This run uses the ASAP7 PDK with modified .lib files. The gates' delay, capacitance and power values were changed, so the results differ from those of the original ASAP7. The other PDK files (.lef, .gds, wire RC) are unchanged.

--- src/rtl/cmb_ctrl_pkg.sv ---
// Shared constants and the round-robin pick helper for the button/sensor command arbiter.
// Pure combinational helpers only; no state lives here.
package cmb_ctrl_pkg;

  localparam int MAX_LANES     = 16;
  localparam int PTRW          = 4;
  localparam int DROPW_DEFAULT = 8;

  // Rotate-and-priority-encode: first set bit of pend at or after ptr, wrapping at n.
  // Returns {found, winner}; winner is 0 when nothing is pending.
  function automatic logic [PTRW:0] rr_pick(
    input logic [MAX_LANES-1:0] pend,
    input logic [PTRW-1:0]      ptr,
    input int                   n
  );
    logic            found;
    logic [PTRW-1:0] w;
    logic [PTRW:0]   idx;
    found = 1'b0;
    w     = '0;
    for (int i = 0; i < MAX_LANES; i++) begin
      idx = {1'b0, ptr} + (PTRW+1)'(i);
      if (idx >= (PTRW+1)'(n)) idx = idx - (PTRW+1)'(n);
      if ((i < n) && !found && pend[idx[PTRW-1:0]]) begin
        found = 1'b1;
        w     = idx[PTRW-1:0];
      end
    end
    return {found, w};
  endfunction

endpackage

--- src/rtl/btn_cmd_arbiter_edge_rise.sv ---
// Vector-wide rising-edge detector; rise is combinational from sig and one registered copy.
// History resets to all-ones so lines held high through reset never produce an edge.
module edge_rise #(
  parameter int N = 4
) (
  input  logic         clk,
  input  logic         rst_n,
  input  logic [N-1:0] sig,
  output logic [N-1:0] rise
);

  logic [N-1:0] sig_d;

  always_ff @(posedge clk) begin
    if (!rst_n) sig_d <= '1;
    else        sig_d <= sig;
  end

  assign rise = sig & ~sig_d;

endmodule

--- src/rtl/btn_cmd_arbiter.sv ---
// Edge-triggered lane events -> one-deep pending latches -> round-robin -> registered cmd port.
// Latency: 2 clk best case from input edge to cmd_valid; cmd_id held stable while stalled.
// Backpressure: cmd_ready low holds the output; repeat edges on a pending lane are dropped and counted.
module btn_cmd_arbiter
  import cmb_ctrl_pkg::*;
#(
  parameter  int N     = 4,
  parameter  int DROPW = DROPW_DEFAULT,
  localparam int IDW   = $clog2(N)
) (
  input  logic             clk,
  input  logic             rst_n,
  input  logic [N-1:0]     sig,
  output logic             cmd_valid,
  output logic [IDW-1:0]   cmd_id,
  input  logic             cmd_ready,
  output logic [N-1:0]     pending,
  output logic [DROPW-1:0] drop_cnt
);

  localparam int SUMW = DROPW + $clog2(N) + 1;

  if (N < 2 || N > MAX_LANES) begin : g_bad_n
    $error("btn_cmd_arbiter: N out of range");
  end

  logic [N-1:0]         rise;
  logic [IDW-1:0]       rr_ptr;
  logic [IDW-1:0]       ptr_nxt;
  logic [MAX_LANES-1:0] pend_ext;
  logic [PTRW:0]        pick;
  logic                 found;
  logic [PTRW-1:0]      w;
  logic                 load;
  logic                 grant;
  logic [N-1:0]         grant_clr;
  logic [N-1:0]         drop;
  logic [N-1:0]         pending_nxt;
  logic [SUMW-1:0]      drop_sum;
  logic [DROPW-1:0]     drop_nxt;

  edge_rise #(.N(N)) u_edge_rise (
    .clk   (clk),
    .rst_n (rst_n),
    .sig   (sig),
    .rise  (rise)
  );

  // Only registered pending is eligible; same-cycle rises wait one cycle.
  always_comb begin
    pend_ext          = '0;
    pend_ext[N-1:0]   = pending;
    pick              = rr_pick(pend_ext, PTRW'(rr_ptr), N);
    found             = pick[PTRW];
    w                 = pick[PTRW-1:0];
    load              = ~cmd_valid | cmd_ready;
    grant             = load & found;
    ptr_nxt           = (w == PTRW'(N-1)) ? '0 : IDW'(w + 1'b1);
  end

  // A rise on a lane being granted re-arms it, so the new event survives.
  always_comb begin
    grant_clr   = '0;
    drop        = '0;
    pending_nxt = pending;
    drop_sum    = SUMW'(drop_cnt);
    for (int i = 0; i < N; i++) begin
      grant_clr[i] = grant && (w == PTRW'(i));
      drop[i]      = rise[i] & pending[i] & ~grant_clr[i];
      if (rise[i])           pending_nxt[i] = 1'b1;
      else if (grant_clr[i]) pending_nxt[i] = 1'b0;
      drop_sum = drop_sum + SUMW'(drop[i]);
    end
    drop_nxt = (drop_sum > SUMW'({DROPW{1'b1}})) ? {DROPW{1'b1}} : drop_sum[DROPW-1:0];
  end

  always_ff @(posedge clk) begin
    if (!rst_n) begin
      pending   <= '0;
      cmd_valid <= 1'b0;
      cmd_id    <= '0;
      rr_ptr    <= '0;
      drop_cnt  <= '0;
    end else begin
      pending  <= pending_nxt;
      drop_cnt <= drop_nxt;
      if (load) begin
        cmd_valid <= found;
        if (found) begin
          cmd_id <= w[IDW-1:0];
          rr_ptr <= ptr_nxt;
        end
      end
    end
  end

endmodule

--- config.mk ---
export PLATFORM = asap7
export DESIGN_NAME = btn_cmd_arbiter
export DESIGN_NICKNAME = d
export VERILOG_FILES = /design/src/rtl/cmb_ctrl_pkg.sv /design/src/rtl/btn_cmd_arbiter_edge_rise.sv /design/src/rtl/btn_cmd_arbiter.sv
export SDC_FILE = /design/constraint.sdc
export NUM_CORES = 1
export LEC_CHECK = 0
export BC_NLDM_LIB_FILES = /design/modified/asap7sc7p5t_AO_RVT_FF_nldm_211120.lib /design/modified/asap7sc7p5t_INVBUF_RVT_FF_nldm_220122.lib /design/modified/asap7sc7p5t_OA_RVT_FF_nldm_211120.lib /design/modified/asap7sc7p5t_SIMPLE_RVT_FF_nldm_211120.lib /design/modified/asap7sc7p5t_SEQ_RVT_FF_nldm_220123.lib
export BUFFER_PORTS_ARGS = -buffer_cell BUFx4_ASAP7_75t_R
export CORE_UTILIZATION = 38
export CORNER = BC
export CTS_CLUSTER_DIAMETER = 10
export DETAILED_ROUTE_END_ITERATION = 10
export HOLD_SLACK_MARGIN = 6.0
export SLEW_MARGIN = 20
export SYNTH_ARGS = -nofsm -noshare
export SYNTH_HDL_FRONTEND = slang
export SYNTH_SLANG_ARGS = --single-unit
--- constraint.sdc ---
# times in ps, capacitances in fF
create_clock -name clk -period 1260 [get_ports clk]
set_clock_uncertainty 15 [all_clocks]
set_input_delay 252 -clock clk [delete_from_list [all_inputs] [get_ports clk]]
set_output_delay 252 -clock clk [all_outputs]
set_load 1 [all_outputs]
--- asap7_excerpts/config.mk ---
# From asap7/config.mk (excerpt)
# The design's config.mk overrides what is set with ?=.
export DONT_USE_CELLS          = *x1p*_ASAP7* *xp*_ASAP7*
export DONT_USE_CELLS          += SDF* ICG*
export IO_PLACER_H             ?= M4
export IO_PLACER_V             ?= M5
export MIN_ROUTING_LAYER       ?= M2
export MIN_CLK_ROUTING_LAYER   ?= M4
export MAX_ROUTING_LAYER       ?= M7
--- asap7_excerpts/tech.lef ---
# From asap7/lef/asap7_tech_1x_201209.lef (excerpt)
LAYER M2
  TYPE ROUTING ;
  DIRECTION HORIZONTAL ;
  WIDTH 0.018 ;
  PITCH 0.045 0.036 ;
END M2
LAYER M3
  TYPE ROUTING ;
  DIRECTION VERTICAL ;
  PITCH 0.036 ;
  WIDTH 0.018 ;
END M3
LAYER M4
  TYPE ROUTING ;
  DIRECTION HORIZONTAL ;
  PITCH 0.048 ;
  WIDTH 0.024 ;
END M4
LAYER M5
  TYPE ROUTING ;
  DIRECTION VERTICAL ;
  PITCH 0.048 ;
  WIDTH 0.024 ;
END M5
LAYER M6
  TYPE ROUTING ;
  DIRECTION HORIZONTAL ;
  PITCH 0.064 ;
  WIDTH 0.032 ;
END M6
LAYER M7
  TYPE ROUTING ;
  DIRECTION VERTICAL ;
  PITCH 0.064 ;
  WIDTH 0.032 ;
  TYPE ROUTING ;
  DIRECTION VERTICAL ;
END M7
# From asap7/lef/asap7sc7p5t_28_R_1x_220121a.lef (excerpt)
SITE asap7sc7p5t
  CLASS CORE ;
  SIZE 0.054 BY 0.270 ;
END asap7sc7p5t
--- asap7_excerpts/setRC.tcl ---
# From asap7/setRC.tcl (excerpt)
# Resistance in kohm and capacitance in fF, per um of wire. Final timing uses extracted values instead.
set_layer_rc -layer M2 -resistance 4.62311E-02 -capacitance 1.84542E-01
set_layer_rc -layer M3 -resistance 3.63251E-02 -capacitance 1.53955E-01
set_layer_rc -layer M4 -resistance 2.03083E-02 -capacitance 1.89434E-01
set_layer_rc -layer M5 -resistance 1.93005E-02 -capacitance 1.71593E-01
set_layer_rc -layer M6 -resistance 1.18619E-02 -capacitance 1.76146E-01
set_layer_rc -layer M7 -resistance 1.25311E-02 -capacitance 1.47030E-01
set_wire_rc -signal -resistance 3.23151E-02 -capacitance 1.73323E-01
set_wire_rc -clock -resistance 5.13971E-02 -capacitance 1.44549E-01
--- asap7_excerpts/modified/cells.lib ---
/* modified .lib (not the original values) */
/* An excerpt, not the whole library; the values are the modified ones that the flow read. It holds,
   for a selection of cell families, the type with the most instances after synthesis (run 1). Some
   cells of the worst setup path after layout (run 1) are included. Some of that path's arcs have
   their delay table, with only the index points near the path's slews and loads. Of an arc's
   conditions, only those that set its delay on the path are kept. Further tables are examples, with
   their first few index points only. Units and nominal conditions, the same in each file, are given
   once. Everything else is left out. */
/* /design/modified/asap7sc7p5t_AO_RVT_FF_nldm_211120.lib (modified) */
library (asap7sc7p5t_AO_RVT_FF_nldm_211120) {
  delay_model : table_lookup;
  capacitive_load_unit (1,ff);
  leakage_power_unit : "1pW";
  time_unit : "1ps";
  voltage_unit : "1V";
  input_threshold_pct_fall : 50;
  input_threshold_pct_rise : 50;
  nom_voltage : 0.77;
  output_threshold_pct_fall : 50;
  output_threshold_pct_rise : 50;
  slew_lower_threshold_pct_fall : 10;
  slew_lower_threshold_pct_rise : 10;
  slew_upper_threshold_pct_fall : 90;
  slew_upper_threshold_pct_rise : 90;
  lu_table_template (delay_template_7x7_x1) {
    variable_1 : input_net_transition;
    variable_2 : total_output_net_capacitance;
  }
  cell (AO21x1_ASAP7_75t_R) {
    area : 0.08748;
    leakage_power () {
      value : 58.2307;
    }
    pin (Y) {
      direction : output;
      function : "(A1 * A2) + (B)";
    }
    pin (A1) {
      direction : input;
      capacitance : 0.644808;
      rise_capacitance : 0.644808;
      fall_capacitance : 0.636061;
    }
    pin (A2) {
      direction : input;
      capacitance : 0.65954;
      rise_capacitance : 0.65954;
      fall_capacitance : 0.659361;
    }
    pin (B) {
      direction : input;
      capacitance : 0.659842;
      rise_capacitance : 0.651891;
      fall_capacitance : 0.659842;
    }
  }
  cell (AOI21x1_ASAP7_75t_R) {
    area : 0.11664;
    pin (Y) {
      direction : output;
      function : "(!A1 * !B) + (!A2 * !B)";
      timing () {
        related_pin : "B";
        timing_sense : negative_unate;
        timing_type : combinational;
        when : "(A1 * !A2)";
        cell_rise (delay_template_7x7_x1) {
          index_1 ("20, 40, 80");
          index_2 ("1.44, 2.88");
          values ( \
            "12.0536, 15.5572", \
            "15.5042, 20.0938", \
            "20.0338, 26.0246" \
          );
        }
      }
    }
    pin (A1) {
      direction : input;
      capacitance : 1.28938;
      rise_capacitance : 1.27221;
      fall_capacitance : 1.28938;
    }
    pin (A2) {
      direction : input;
      capacitance : 1.13336;
      rise_capacitance : 1.13239;
      fall_capacitance : 1.13336;
    }
    pin (B) {
      direction : input;
      capacitance : 1.29128;
      rise_capacitance : 1.29128;
      fall_capacitance : 1.2887;
    }
  }
}
/* /design/modified/asap7sc7p5t_INVBUF_RVT_FF_nldm_220122.lib (modified) */
library (asap7sc7p5t_INVBUF_RVT_FF_nldm_211120) {
  lu_table_template (delay_template_7x7_x1) {
    variable_1 : input_net_transition;
    variable_2 : total_output_net_capacitance;
  }
  power_lut_template (power_template_7x7_x1) {
    variable_1 : input_transition_time;
    variable_2 : total_output_net_capacitance;
  }
  cell (BUFx4_ASAP7_75t_R) {
    area : 0.10206;
    pin (Y) {
      direction : output;
      function : "A";
      timing () {
        related_pin : "A";
        timing_sense : positive_unate;
        timing_type : combinational;
        cell_rise (delay_template_7x7_x1) {
          index_1 ("5, 10");
          index_2 ("2.88, 5.76");
          values ( \
            "25.4774, 29.2649", \
            "27.6799, 31.5582" \
          );
        }
      }
    }
    pin (A) {
      direction : input;
      capacitance : 0.890408;
      rise_capacitance : 0.890408;
      fall_capacitance : 0.889678;
    }
  }
  cell (BUFx6f_ASAP7_75t_R) {
    area : 0.1458;
    leakage_power () {
      value : 193.088;
    }
    pin (Y) {
      direction : output;
      function : "A";
    }
    pin (A) {
      direction : input;
      capacitance : 2.03973;
      rise_capacitance : 2.03973;
      fall_capacitance : 2.03432;
    }
  }
  cell (INVx1_ASAP7_75t_R) {
    area : 0.04374;
    leakage_power () {
      value : 15.9819;
    }
    pin (Y) {
      direction : output;
      function : "!A";
      timing () {
        related_pin : "A";
        timing_sense : negative_unate;
        timing_type : combinational;
        cell_fall (delay_template_7x7_x1) {
          index_1 ("20, 40, 80");
          index_2 ("1.44, 2.88");
          values ( \
            "8.02656, 11.3435", \
            "10.2832, 14.7685", \
            "13.0548, 18.9766" \
          );
        }
      }
      internal_power () {
        related_pin : "A";
        rise_power (power_template_7x7_x1) {
          index_1 ("5, 10, 20");
          index_2 ("0.72, 1.44");
          values ( \
            "0.12333, 0.127019", \
            "0.118746, 0.120966", \
            "0.120347, 0.121214" \
          );
        }
      }
    }
    pin (A) {
      direction : input;
      capacitance : 0.731576;
      rise_capacitance : 0.731535;
      fall_capacitance : 0.731576;
    }
  }
}
/* /design/modified/asap7sc7p5t_OA_RVT_FF_nldm_211120.lib (modified) */
library (asap7sc7p5t_OA_RVT_FF_nldm_211120) {
  lu_table_template (delay_template_7x7_x1) {
    variable_1 : input_net_transition;
    variable_2 : total_output_net_capacitance;
  }
  power_lut_template (power_template_7x7_x1) {
    variable_1 : input_transition_time;
    variable_2 : total_output_net_capacitance;
  }
  cell (OA21x2_ASAP7_75t_R) {
    area : 0.10206;
    leakage_power () {
      value : 81.6912;
    }
    pin (Y) {
      direction : output;
      function : "(A1 * B) + (A2 * B)";
      internal_power () {
        related_pin : "B";
        when : "(!A1 * A2)";
        rise_power (power_template_7x7_x1) {
          index_1 ("5, 10, 20");
          index_2 ("1.44, 2.88, 5.76");
          values ( \
            "0.19899, 0.208199, 0.218461", \
            "0.193583, 0.202181, 0.212988", \
            "0.189224, 0.195377, 0.199166" \
          );
        }
      }
    }
    pin (A1) {
      direction : input;
      capacitance : 0.810048;
      rise_capacitance : 0.799257;
      fall_capacitance : 0.810048;
    }
    pin (A2) {
      direction : input;
      capacitance : 0.849522;
      rise_capacitance : 0.849522;
      fall_capacitance : 0.849432;
    }
    pin (B) {
      direction : input;
      capacitance : 0.833581;
      rise_capacitance : 0.833581;
      fall_capacitance : 0.82432;
    }
  }
  cell (OAI21x1_ASAP7_75t_R) {
    area : 0.11664;
    pin (Y) {
      direction : output;
      function : "(!A1 * !A2) + (!B)";
      timing () {
        related_pin : "A2";
        timing_sense : negative_unate;
        timing_type : combinational;
        cell_rise (delay_template_7x7_x1) {
          index_1 ("10, 20, 40");
          index_2 ("1.44, 2.88, 5.76");
          values ( \
            "9.41732, 12.6822, 19.1435", \
            "11.2621, 14.7917, 21.2848", \
            "14.0151, 18.1047, 25.3387" \
          );
        }
      }
    }
    pin (A1) {
      direction : input;
      capacitance : 1.62337;
      rise_capacitance : 1.62337;
      fall_capacitance : 1.60465;
    }
    pin (A2) {
      direction : input;
      capacitance : 1.41339;
      rise_capacitance : 1.41167;
      fall_capacitance : 1.41339;
    }
    pin (B) {
      direction : input;
      capacitance : 1.80635;
      rise_capacitance : 1.80553;
      fall_capacitance : 1.80635;
    }
  }
}
/* /design/modified/asap7sc7p5t_SIMPLE_RVT_FF_nldm_211120.lib (modified) */
library (asap7sc7p5t_SIMPLE_RVT_FF_nldm_250407) {
  lu_table_template (delay_template_7x7) {
    variable_1 : input_net_transition;
    variable_2 : total_output_net_capacitance;
  }
  cell (AND2x2_ASAP7_75t_R) {
    area : 0.08748;
    cell_leakage_power : 40.2114;
    leakage_power () {
      value : 40.2114;
    }
    pin (Y) {
      direction : output;
      function : "(A * B)";
    }
    pin (A) {
      direction : input;
      capacitance : 0.684288;
      rise_capacitance : 0.684288;
      fall_capacitance : 0.670626;
    }
    pin (B) {
      direction : input;
      capacitance : 0.698183;
      rise_capacitance : 0.697128;
      fall_capacitance : 0.698183;
    }
  }
  cell (AND4x1_ASAP7_75t_R) {
    area : 0.10206;
    pin (Y) {
      direction : output;
      function : "(A * B * C * D)";
      timing () {
        related_pin : "D";
        timing_sense : positive_unate;
        timing_type : combinational;
        cell_rise (delay_template_7x7) {
          index_1 ("20, 40");
          index_2 ("1.44, 2.88");
          values ( \
            "30.2316, 35.837", \
            "31.9803, 37.6781" \
          );
        }
      }
    }
    pin (A) {
      direction : input;
      capacitance : 0.795684;
      rise_capacitance : 0.794229;
      fall_capacitance : 0.795684;
    }
    pin (B) {
      direction : input;
      capacitance : 0.742769;
      rise_capacitance : 0.742769;
      fall_capacitance : 0.730012;
    }
    pin (C) {
      direction : input;
      capacitance : 0.740654;
      rise_capacitance : 0.740654;
      fall_capacitance : 0.726765;
    }
    pin (D) {
      direction : input;
      capacitance : 0.762368;
      rise_capacitance : 0.762368;
      fall_capacitance : 0.747596;
    }
  }
  cell (FAx1_ASAP7_75t_R) {
    area : 0.20412;
    cell_leakage_power : 62.5349;
    leakage_power () {
      value : 62.5349;
    }
    pin (CON) {
      direction : output;
      function : "(!A * !B) + (!A * !CI) + (!B * !CI)";
      timing () {
        related_pin : "CI";
        timing_sense : negative_unate;
        timing_type : combinational;
        when : "(A * !B)";
        cell_fall (delay_template_7x7) {
          index_1 ("20, 40, 80");
          index_2 ("2.88, 5.76");
          values ( \
            "34.7896, 51.575", \
            "43.2651, 60.3219", \
            "55.2377, 76.5455" \
          );
        }
      }
    }
    pin (SN) {
      direction : output;
      function : "(A * B * !CI) + (A * !B * CI) + (!A * B * CI) + (!A * !B * !CI)";
    }
    pin (A) {
      direction : input;
      capacitance : 2.57453;
      rise_capacitance : 2.57453;
      fall_capacitance : 2.57216;
    }
    pin (B) {
      direction : input;
      capacitance : 2.82489;
      rise_capacitance : 2.82077;
      fall_capacitance : 2.82489;
    }
    pin (CI) {
      direction : input;
      capacitance : 2.08063;
      rise_capacitance : 2.07779;
      fall_capacitance : 2.08063;
    }
  }
  cell (NAND2x1_ASAP7_75t_R) {
    area : 0.08748;
    cell_leakage_power : 51.8462;
    leakage_power () {
      value : 51.8462;
    }
    pin (Y) {
      direction : output;
      function : "(!A) + (!B)";
      timing () {
        related_pin : "A";
        timing_sense : negative_unate;
        timing_type : combinational;
        cell_rise (delay_template_7x7) {
          index_1 ("5, 10");
          index_2 ("0.72, 1.44");
          values ( \
            "8.29779, 10.4402", \
            "10.0516, 12.2068" \
          );
        }
      }
    }
    pin (A) {
      direction : input;
      capacitance : 1.44583;
      rise_capacitance : 1.44583;
      fall_capacitance : 1.40072;
    }
    pin (B) {
      direction : input;
      capacitance : 1.44794;
      rise_capacitance : 1.44578;
      fall_capacitance : 1.44794;
    }
  }
  cell (NOR2x1_ASAP7_75t_R) {
    area : 0.08748;
    cell_leakage_power : 20.6428;
    leakage_power () {
      value : 20.6428;
    }
    pin (Y) {
      direction : output;
      function : "(!A * !B)";
      timing () {
        related_pin : "B";
        timing_sense : negative_unate;
        timing_type : combinational;
        cell_fall (delay_template_7x7) {
          index_1 ("10, 20, 40, 80, 160");
          index_2 ("1.44, 2.88, 5.76, 11.52");
          values ( \
            "9.25377, 12.8308, 19.7675, 33.4377", \
            "11.655, 15.9225, 22.9615, 36.6809", \
            "14.8072, 20.4075, 29.1252, 43.2279", \
            "19.0137, 26.3758, 37.9251, 55.5471", \
            "24.632, 34.2507, 49.3985, 72.749" \
          );
        }
      }
    }
    pin (A) {
      direction : input;
      capacitance : 1.62327;
      rise_capacitance : 1.5686;
      fall_capacitance : 1.62327;
    }
    pin (B) {
      direction : input;
      capacitance : 1.64524;
      rise_capacitance : 1.64524;
      fall_capacitance : 1.64232;
    }
  }
  cell (OR2x2_ASAP7_75t_R) {
    area : 0.08748;
    cell_leakage_power : 72.6233;
    leakage_power () {
      value : 72.6233;
    }
    pin (Y) {
      direction : output;
      function : "(A) + (B)";
      timing () {
        related_pin : "A";
        timing_sense : positive_unate;
        timing_type : combinational;
        cell_fall (delay_template_7x7) {
          index_1 ("20, 40, 80");
          index_2 ("2.88, 5.76");
          values ( \
            "18.8976, 22.3384", \
            "21.8558, 25.3905", \
            "26.1347, 29.7915" \
          );
        }
      }
    }
    pin (A) {
      direction : input;
      capacitance : 0.597084;
      rise_capacitance : 0.583971;
      fall_capacitance : 0.597084;
    }
    pin (B) {
      direction : input;
      capacitance : 0.594924;
      rise_capacitance : 0.594924;
      fall_capacitance : 0.59433;
    }
  }
  cell (XNOR2x2_ASAP7_75t_R) {
    area : 0.16038;
    cell_leakage_power : 57.1151;
    leakage_power () {
      value : 57.1151;
    }
    pin (Y) {
      direction : output;
      function : "(A * B) + (!A * !B)";
      timing () {
        related_pin : "A";
        timing_sense : non_unate;
        timing_type : combinational;
        cell_rise (delay_template_7x7) {
          index_1 ("5, 10, 20");
          index_2 ("1.44, 2.88, 5.76");
          values ( \
            "28.6147, 31.7437, 37.3614", \
            "30.2092, 33.3456, 38.9577", \
            "32.9998, 36.1323, 41.7588" \
          );
        }
      }
    }
    pin (A) {
      direction : input;
      capacitance : 1.645;
      rise_capacitance : 1.63526;
      fall_capacitance : 1.645;
    }
    pin (B) {
      direction : input;
      capacitance : 1.5418;
      rise_capacitance : 1.5418;
      fall_capacitance : 1.39569;
    }
  }
}
/* /design/modified/asap7sc7p5t_SEQ_RVT_FF_nldm_220123.lib (modified) */
library (asap7sc7p5t_SEQ_RVT_FF_nldm_220123) {
  lu_table_template (delay_template_7x7) {
    variable_1 : input_net_transition;
    variable_2 : total_output_net_capacitance;
  }
  power_lut_template (passive_power_template_7x1) {
    variable_1 : input_transition_time;
  }
  cell (DFFHQNx1_ASAP7_75t_R) {
    area : 0.2916;
    leakage_power () {
      value : 82.8839;
    }
    pin (QN) {
      direction : output;
      function : "IQN";
      timing () {
        related_pin : "CLK";
        timing_sense : non_unate;
        timing_type : rising_edge;
        cell_rise (delay_template_7x7) {
          index_1 ("5, 10, 20");
          index_2 ("0.72, 1.44");
          values ( \
            "40.1683, 44.1326", \
            "42.0401, 45.957", \
            "45.0911, 49.0577" \
          );
        }
      }
    }
    pin (CLK) {
      direction : input;
      capacitance : 0.615972;
      rise_capacitance : 0.61059;
      fall_capacitance : 0.615972;
      internal_power () {
        when : "(!D * !QN)";
        fall_power (passive_power_template_7x1) {
          index_1 ("5, 10, 20");
          values ( \
            "0.503657, 0.499592, 0.495973" \
          );
        }
      }
    }
    pin (D) {
      direction : input;
      capacitance : 0.733193;
      rise_capacitance : 0.733193;
      fall_capacitance : 0.730722;
    }
    ff (IQN,IQNN) {
      clocked_on : "CLK";
      next_state : "!D";
    }
  }
}
Results with the modified .lib:
# Cells and area after synthesis (run 1), for the excerpt's cell types
[synth_cell_usage]
columns = ["cell_type", "n", "total_area_um2"]
rows = [
  ["DFFHQNx1", 21, 6.124],
  ["INVx1", 20, 0.875],
  ["OA21x2", 13, 1.327],
  ["AND2x2", 7, 0.612],
  ["NOR2x1", 7, 0.612],
  ["AO21x1", 6, 0.525],
  ["OR2x2", 6, 0.525],
  ["OAI21x1", 4, 0.467],
  ["NAND2x1", 4, 0.350],
  ["XNOR2x2", 3, 0.481],
  ["FAx1", 2, 0.408],
  ["AND4x1", 2, 0.204],
  ["BUFx6f", 1, 0.146],
  ["AOI21x1", 1, 0.117],
  ["types not in the excerpt (15)", 29, 4.520],
  ["all cells", 126, 17.292],
]

# Cell delays on the worst setup path of the routed design (run 1)
# Extracted parasitics: loads include the wires, and delays are computed at the effective capacitance, not at the whole load.
[layout_launch]
path_kind = "input to register"
port_arrival_ps = 252.0
[layout_arcs]
columns = ["cell_type", "arc", "edge_in_out", "wire_delay_in_ps", "input_slew_ps", "load_cap_fF", "cell_delay_ps"]
rows = [
  ["BUFx4", "A to Y", "rise to rise", 0.1, 0.2, 1.71, 21.8],
  ["NOR2x1", "B to Y", "rise to fall", 0.1, 11.3, 3.34, 14.1],
  ["OR2x2", "A to Y", "fall to fall", 0.5, 25.4, 4.47, 21.5],
  ["OR4x2", "D to Y", "fall to fall", 0.3, 13.7, 5.42, 33.9],
  ["OAI21x1", "A2 to Y", "fall to rise", 0.7, 20.0, 2.19, 13.0],
  ["FAx1", "CI to CON", "rise to fall", 0.1, 22.6, 4.90, 47.5],
  ["FAx1", "CON to SN", "fall to rise", 0.0, 79.9, 0.77, 31.5],
  ["INVx1", "A to Y", "rise to fall", 0.1, 42.5, 2.87, 14.9],
  ["FAx1", "B to CON", "fall to rise", 0.2, 18.9, 4.93, 58.1],
  ["NOR2x1", "B to Y", "rise to fall", 0.2, 101.2, 3.41, 30.6],
  ["AOI21x1", "B to Y", "fall to rise", 0.3, 40.6, 2.63, 19.3],
  ["AND4x1", "D to Y", "rise to rise", 0.3, 24.1, 2.15, 33.3],
  ["OA211x2", "A2 to Y", "rise to rise", 0.3, 22.3, 0.80, 19.5],
]
[layout_capture]
t_arrival_ps = 614.1
required_time_ps = 1289.3
setup_slack_ps = 675.2

Results with the modified .lib:
==> results.cfg, run 1 <==
[grt]
grt_use_total = 0.05224
grt_max_degree = 16
grt_pass1_vias = 1119
grt.overflow.total = 0
grt_pass1_wl_um = 512

[logic_synthesis]
synthCells = 126
yosys.area.top_type = DFFHQNx1
ys_seq_elements = 21
synth_area_um2 = 17.29
synth_ff_type = DFFHQNx1
synth_common_cells = DFFHQNx1, INVx1, OA21x2
yosysMostFrequentCell = DFFHQNx1
ys_types = 29
avgSynthCellArea_um2 = 0.1372
ys_seq_area_frac = 0.3541
async_flop_share = 0
synth_area_leaders = DFFHQNx1, OA21x2, OA31x2
synth_top_area_frac = 0.3541
yosysWarnings = 1
synthesis.nets = 135

[drt]
wl_per_cell_um = 1.508
drc = 0
via_count = 1159
routed_wl_um = 297
drt_iter0_drc = 4
drtAntennaViolNets = 0
drtPass1Iterations = 2
vias_per_cell = 5.883

[pwr]
p_int_w = 0.00002536
p_leak_nw = 7.707
seqPwrFrac = 0.472
power_frac_comb = 0.268
switching_share = 0.4130
peakVddDrop_mv = 0.4550
pwr-share-clk = 0.260
p_switching_w = 0.00001785
power_density_mw_per_mm2 = 2070

[finish]
diodes = 0
layout.nets = 159
area_growth_pct = 20.74
design_area_um2 = 20.88
drive_gt1_frac = 0.4497

[die]
die_x_um = 8.745
initial_utilization = 0.3985
io_pins = 22
die_y_um = 8.745
core-area_um2 = 43.39
placementRows = 24
die-area_um2 = 76.48

[timing]
fmax_mhz = 1710
period_share = 0.4641
worstMarginPinSlew_ps = 102.5
setup_violations = 0
maxSlewViolCount = 0
finalCriticalPeriod_ps = 584.8
slew_headroom = 0.6797
timing.final.hold_violations = 0
grt_setup_unrepaired = false
layout_setup_ws_ps = 675.2
setup_tns_ps = 0

[clock_network]
path_clk_slew_ps = 42
clockRootBuffer = BUFx2
htree_levels = 1
ctsHoldBuffers = 0
insertion_delay_ps = 55
cts_resized = 0
cts.sinks = 21
cts_setup_buffers = 0
cts_buffer_depth = 2
numCtsBuffers = 3
cts_tree = done

[job]
cap_viol_max_count = 0

[critical_path]
arrival_ps = 614
reg2reg_slack_ps = 799
worstSetupPathType = primary input to flip-flop
path_delay_family = adder cells
start_kind = primary input
crit_path_top_delay_cell = FAx1
crit_required_ps = 1289
cp_max_fo = 5
max_stage_delay_ps = 79
cp_cell_sequence = BUFx4 -> NOR2x1 -> OR2x2 -> OR4x2 -> OAI21x1 -> FAx1 -> INVx1 -> FAx1 -> NOR2x1 -> AOI21x1 -> AND4x1 -> OA211x2
end_kind = flip-flop
timing.critical_path.buf_inv = 2

[placement]
placed_cell_area_um2 = 20.62
place_ws_ps = 612.4
routabilityCongestion = 0.4783
port_buffers = 21
dp_hpwl_um = 236.1

[min_path]
hold_class = flip-flop to flip-flop

[status]
outcome = complete, no violations
## power groups by stage
| stage | clock network [W] | logic, W | registers (W) |
|---|---|---|---|
| floorplan | 0 | 0.0000101 | 0.0000204 |
| global placement | 0 | 0.0000116 | 0.0000210 |
| detailed placement | 0 | 0.0000116 | 0.0000210 |
| CTS | 0.0000116 | 0.0000117 | 0.0000204 |
| global route | 0.0000123 | 0.0000122 | 0.0000206 |
| finish | 0.0000112 | 0.0000116 | 0.0000204 |
## flip-flops by register name, indices dropped and copies added, names as in the netlist
register / cells
cmd_valid: 1
drop_cnt: 8
u_edge_rise.sig_d: 4
pending: 4
rr_ptr: 2
cmd_id: 2
## worst min-delay path: cells and delay by family, from the launching register on
| kind | cells | cell delay (ps) |
|---|---|---|
| DFF | 1 | 48 |
| buffers and inverters | 1 | 7 |
| AOI/OAI and AO/OA | 1 | 19 |
## kinds of logic after synthesis
group,synth area share
compound gates,0.3381
xor+xnor,0.03710
fa+ha+maj,0.02361
buf+inv,0.06324
flops,0.3541
simple gates,0.1838
## path summary, 6_finish.rpt
kind / endpoint / start / cells past startpoint
setup / recovery: drop_cnt[5] / cmd_ready / 12
hold / removal: cmd_id[0] / cmd_id[0] / 2
setup reg to reg: drop_cnt[5] / rr_ptr[1] / 11
hold reg to reg: cmd_id[0] / cmd_id[0] / 2
## layout by cell type (no fill, tap or decap), types with 2 or more instances in the layout
master    count
INVx1        21
DFFHQNx1     21
BUFx4        21
OA21x2       13
AND2x2        7
NOR2x1        7
AO21x1        6
OR2x2         6
OA31x2        5
OAI21x1       4
NAND2x1       4
AND3x1        3
AO211x2       3
XNOR2x2       3
OA211x2       3
BUFx2         3
AOI211x1      2
AND4x1        2
OR3x1         2
AOI221x1      2
OR4x1         2
FAx1          2
## final cells by class
class,instances,area [µm²]
Multi-Input combinational cell,83,10.07
Tap cell,48,1.400
Inverter,20,0.8748
Clock buffer,3,0.2187
Fill cell,219,22.51
Sequential cell,21,6.124
Timing Repair Buffer,21,2.143
Clock inverter,1,0.04374
## per-layer routing
metal	GRT usage	wire length [µm]	share of wire	vias to the layer above
M7	0	0	0	-
M1	-	-	-	477
M4	0.01823	20	0.067	15
M6	0	0	0	0
M5	0.02132	12	0.040	0
M3	0.09370	139	0.47	43
M2	0.1228	124	0.42	624
## through the flow
stage | utilization | hold slack [ps] | power (W) | std cells
after floorplan | - | 38.29 | 0.00003049 | 126
after global placement | 0.4751 | 38.38 | 0.00003261 | 193
after detailed placement | 0.4751 | 38.45 | 0.00003263 | 193
after CTS | 0.4812 | 40.97 | 0.00004367 | 197
after global routing | 0.4812 | 43.42 | 0.00004508 | 197
final | 0.4812 | 40.87 | 0.00004322 | 197
No activity file was read; power rests on OpenSTA's default activity.
==> run 2: changes to the inputs <==
==> constraint.sdc (replaced) <==
# times in ps, capacitances in fF
create_clock -name clk -period 540 [get_ports clk]
set_clock_uncertainty 15 [all_clocks]
set_input_delay 108 -clock clk [delete_from_list [all_inputs] [get_ports clk]]
set_output_delay 108 -clock clk [all_outputs]
set_load 1 [all_outputs]
Results with the modified .lib:
==> run 2 against run 1 <==
  * Final area grew 0.35%
  * Register-to-register slack got worse by 720 ps
  * Non-clock buffer count did not move
  * First-iteration DRC count grew to 2.5 times the previous value
  * Global-route usage hardly changed
  * Critical path depth fell by 1
  * Final cell count is the same
  * Hold slack about the same
  * Via count grew 0.86%
  * Clock power increased to 2.6 times the previous value
  * Sequential share of layout area fell by 0.10 points
  * Clock-buffer cell count grew 1
  * Critical endpoint is now drop_cnt[3]
==> results.cfg, run 2 (synthesized netlist as in run 1, its figures left out) <==
[critical_path]
r2r_end = drop_cnt[3]
r2r.worst_path.cells = 11
rr_startpoint = pending[3]
arrival_ps = 490
start_kind = flip-flop
crit_required_ps = 572
cp_max_fo = 7
worstSetupPathType = flip-flop to flip-flop
end_kind = flip-flop
reg2reg_slack_ps = 81

[drt]
routed_wl_um = 297
via_count = 1169
drc = 0
drtPass1Iterations = 2
vias_per_cell = 5.934
drtAntennaViolNets = 0
wl_per_cell_um = 1.508
drt_iter0_drc = 10

[finish]
top_register = drop_cnt
largest_register_ffs = 8
nFillCells = 227
reg_top3 = drop_cnt x8, pending x4, u_edge_rise.sig_d x4
drive_gt1_frac = 0.4564
finalNonFillerCells = 197
diodes = 0
layout.nets = 159
area_growth_pct = 21.16
final_core_utilization = 0.4829
final_cell_mix = DFFHQNx1, BUFx4, INVx1, OA21x2

[status]
outcome = complete, no violations

[die]
placementRows = 24
die-area_um2 = 76.48
io_pins = 22
core-area_um2 = 43.39
initial_utilization = 0.3985
die_x_um = 8.745
die_y_um = 8.745

[clock_network]
cts_buffer_depth = 2
cts_resized = 0
insertion_delay_ps = 56
htree_levels = 1
ctsHoldBuffers = 0
cts_tree = done
path_clk_slew_ps = 44
cts_setup_buffers = 0
numCtsBuffers = 3
clockRootBuffer = BUFx2
cts.sinks = 21

[timing]
setup_violations = 0
period_share = 0.8497
timing.final.hold_violations = 0
finalCriticalPeriod_ps = 458.8
grt_setup_unrepaired = false
fmax_mhz = 2180
worstMarginPinSlew_ps = 101.8
setup_tns_ps = 0
maxSlewViolCount = 0
layout_setup_ws_ps = 81.19
slew_headroom = 0.6820

[placement]
place_ws_ps = 36.78
place_inst = 193
routabilityCongestion = 0.4784
dp_hpwl_um = 238.1
port_buffers = 21

[grt]
grt_pass1_wl_um = 510
grt.overflow.total = 0
grt_max_degree = 16
grt_use_total = 0.05243
grt_pass1_vias = 1147

[pwr]
p_leak_nw = 7.764
total_power_w = 0.0001037
peakVddDrop_mv = 1.182
power_density_mw_per_mm2 = 4949

[min_path]
whs_endpoint = cmd_id[0]
min_path_cells = 2
hp-start = cmd_id[0]
hold_class = flip-flop to flip-flop

[job]
cap_viol_max_count = 0
==> run 2: layout make-up <==
cell class	instances	area (µm²)	area share
well taps	48	1.400	0.06681
multi-input cells	83	10.07	0.4809
flip-flops and latches	21	6.124	0.2923
clock buffers	4	0.3353	0.01601
repair buffers	21	2.143	0.1023
inverters	20	0.8748	0.04175
==> run 2: how the worst max path moves through the flow <==
stage | cells past startpoint | start | endpoint
final | 11 | pending[3] | drop_cnt[3]
after global routing | 11 | pending[3] | drop_cnt[5]
after CTS | 11 | pending[3] | drop_cnt[3]
after detailed placement | 12 | cmd_ready | drop_cnt[5]
after global placement | 12 | cmd_ready | drop_cnt[5]
after floorplan | 11 | cmd_ready | drop_cnt[5]
==> run 2: layer usage <==
metal  global-route usage  vias to the layer above  wire, µm
M1                      -                      477         -
M2                 0.1160                      622       116
M3                0.09701                       56       140
M4                0.02413                       14        29
M5                0.01964                        0        11
M6                      0                        0         0
M7                      0                        -         0
==> run 2: power by group <==
group	leakage, nW	total (W)	internal (W)	switching [W]
sequential	1.84	0.0000476	0.0000434	0.00000419
clock	0.161	0.0000290	0.00000710	0.0000219
combinational	5.77	0.0000270	0.0000109	0.0000161
==> run 2: through the flow <==
stage	instance area, µm²	hold WS, ps
after floorplan	17.29	38.29
after global placement	20.62	38.38
after detailed placement	20.62	38.20
after CTS	20.95	40.88
after global routing	20.95	42.24
final	20.95	40.88
==> run 2: worst max-delay path: stages, from the launching register on <==
cell	delay [ps]
DFFHQNx1	78
AND4x1	45
NOR2x1	18
OA31x2	24
AO21x1	19
FAx1	83
INVx1	17
FAx1	49
NAND2x1	34
AO211x2	24
XNOR2x2	29
OA21x2	14
==> run 3: changes to the inputs <==
==> constraint.sdc (replaced) <==
# times in ps, capacitances in fF
create_clock -name clk -period 430 [get_ports clk]
set_clock_uncertainty 15 [all_clocks]
set_input_delay 86 -clock clk [delete_from_list [all_inputs] [get_ports clk]]
set_output_delay 86 -clock clk [all_outputs]
set_load 1 [all_outputs]
Results with the modified .lib:
==> run 3 against run 2 <==
  * The flow now finishes with violations (negative setup slack)
  * Critical path type unchanged
  * Sequential power up 24%
  * Hold slack lost 9.0 ps
  * Critical path depth stayed put
  * Largest power group unchanged
==> results.cfg, run 3 (synthesized netlist as in run 1, its figures left out) <==
[status]
outcome = finished, violations left
violations = negative setup slack

[die]
core-area_um2 = 43.39
die_x_um = 8.745
io_pins = 22
initial_utilization = 0.3985
die-area_um2 = 76.48
die_y_um = 8.745
placementRows = 24

[timing]
layout_setup_ws_ps = -1.506
period_share = 1.004
grt_setup_unrepaired = true
slew_headroom = 0.6775
maxSlewViolCount = 0
timing.final.hold_violations = 0
fmax_mhz = 2317
finalCriticalPeriod_ps = 431.5
setup_violations = 2
worstMarginPinSlew_ps = 103.2

[drt]
drtAntennaViolNets = 0
wl_m4_um = 23
drt_iter0_drc = 44
vias_per_cell = 5.736
via_count = 1239
drtPass1Iterations = 2
wl_m2_um = 140
routed_wl_um = 328
wl_per_cell_um = 1.519
drc = 0
m3_length_um = 152

[job]
cap_viol_max_count = 0

[pwr]
power_frac_comb = 0.308
p_leak_nw = 9.295
switching_share = 0.4177
seqPwrFrac = 0.438
p_switching_w = 0.00005640
p_int_w = 0.00007862
pwr-share-clk = 0.253
peakVddDrop_mv = 1.265
power_density_mw_per_mm2 = 5940

[finish]
final_core_utilization = 0.5239
multi_input_area_um2 = 10.22
diodes = 0
ff_latch_area_um2 = 6.167
reg_top3 = drop_cnt x8, pending x4, u_edge_rise.sig_d x4
finalNonFillerCells = 216
final_cell_mix = INVx1, BUFx4, BUFx3, DFFHQNx1, OA21x2
largest_register_ffs = 8
layout.nets = 178
design_area_um2 = 22.73
drive_gt1_frac = 0.5536
top_register = drop_cnt
nFillCells = 231
area_growth_pct = 31.45

[grt]
m3_usage = 0.1036
m4_usage = 0.01877
grt_util_m2 = 0.1321
grt.overflow.total = 0
grt_max_degree = 16
grt_use_total = 0.05637
grt_pass1_wl_um = 550
busiest_layer = M2
grt_pass1_vias = 1203

[critical_path]
start_kind = flip-flop
end_kind = flip-flop
worstSetupPathType = flip-flop to flip-flop
cp_common_cell = FAx1
crit_path_top_delay_cell = FAx1
arrival_ps = 462
path_delay_family = adder cells
cp_cell_sequence = BUFx3 -> OA21x2 -> OR4x2 -> OAI21x1 -> FAx1 -> INVx1 -> FAx1 -> NOR2x1 -> AOI21x1 -> AND4x1 -> OA211x2
max_stage_delay_ps = 80
cp_max_fo = 5
timing.critical_path.buf_inv = 2
crit_required_ps = 461

[clock_network]
clockRootBuffer = BUFx2
ctsHoldBuffers = 0
cts_buffer_depth = 2
cts.sinks = 21
path_clk_slew_ps = 45
cts_tree = done
numCtsBuffers = 3
insertion_delay_ps = 57
htree_levels = 1

[placement]
dp_hpwl_um = 258.3
routabilityCongestion = 0.4849
placed_cell_area_um2 = 22.07
place_inst = 209
port_buffers = 21

[min_path]
hold_class = primary input to flip-flop
## run 3: changes by cell type in the layout (fill, tap and decap cells not counted)
cell      previous run  this run
AND4x1               2         1
NOR2x1               7         5
BUFx3                0        19
BUFx4f               1         0
INVx1               20        21
NOR2x2               0         2
AO21x2               0         1
AND4x2               0         1
AO21x1               6         5
DFFHQNx2             0         3
DFFHQNx1            21        18
## run 3: cell type report
cell class / instances / share of cell area
clock buffer: 3 / 0.009622
tap: 48 / 0.06158
multi-input combinational: 83 / 0.4496
sequential: 21 / 0.2713
timing repair buffer: 40 / 0.1674
inverter: 20 / 0.03849
clock inverter: 1 / 0.001924
## run 3: final timing paths
path	depth (start not counted)	to	start	slack (ps)
hold / removal	2	u_edge_rise.sig_d[0]	sig[0]	32
setup reg to reg	11	drop_cnt[5]	pending[1]	-2
hold reg to reg	2	cmd_id[0]	cmd_id[0]	41
setup / recovery	11	drop_cnt[5]	pending[1]	-2
## run 3: repair_timing
item	in CTS	in global routing
setup buffers	1	2
resized for setup	3	3
hold endpoints to repair	0	0
endpoints found under the setup margin	7	8
pin swaps	3	4
## run 3: power groups by stage
stage / Combinational (W) / Sequential (W) / Clock, W
finish: 0.0000417 / 0.0000592 / 0.0000342
global route: 0.0000436 / 0.0000595 / 0.0000369
CTS: 0.0000408 / 0.0000591 / 0.0000345
detailed placement: 0.0000405 / 0.0000607 / 0
global placement: 0.0000402 / 0.0000608 / 0
floorplan: 0.0000296 / 0.0000600 / 0
## run 3: stage by stage
stage	setup slack (ps)	setup TNS (ps)	total power (W)	hold slack, ps
2_1_floorplan	-3.409	-5.919	0.00008962	38.29
3_3_place_gp	-24.02	-141.6	0.0001009	38.34
3_5_place_dp	-29.37	-174.1	0.0001012	38.40
4_1_cts	-3.667	-3.667	0.0001343	31.11
5_1_grt	-17.21	-61.07	0.0001400	28.57
6_report	-1.506	-2.553	0.0001350	31.93
## run 3: per-layer routing
metal	part of all wire	vias to the layer above
M7	0	-
M6	0	0
M5	0.034	0
M4	0.070	13
M3	0.46	65
M2	0.43	646
M1	-	515
## run 3: worst register-to-register path: cells and delay by family, from the launching register on
| kind | cells | stage delay, ps |
|---|---|---|
| adders and majority gates | 2 | 131 |
| DFF | 1 | 68 |
| and+or+nand+nor | 3 | 93 |
| buffers and inverters | 2 | 43 |
| AOI/OAI and AO/OA | 4 | 70 |
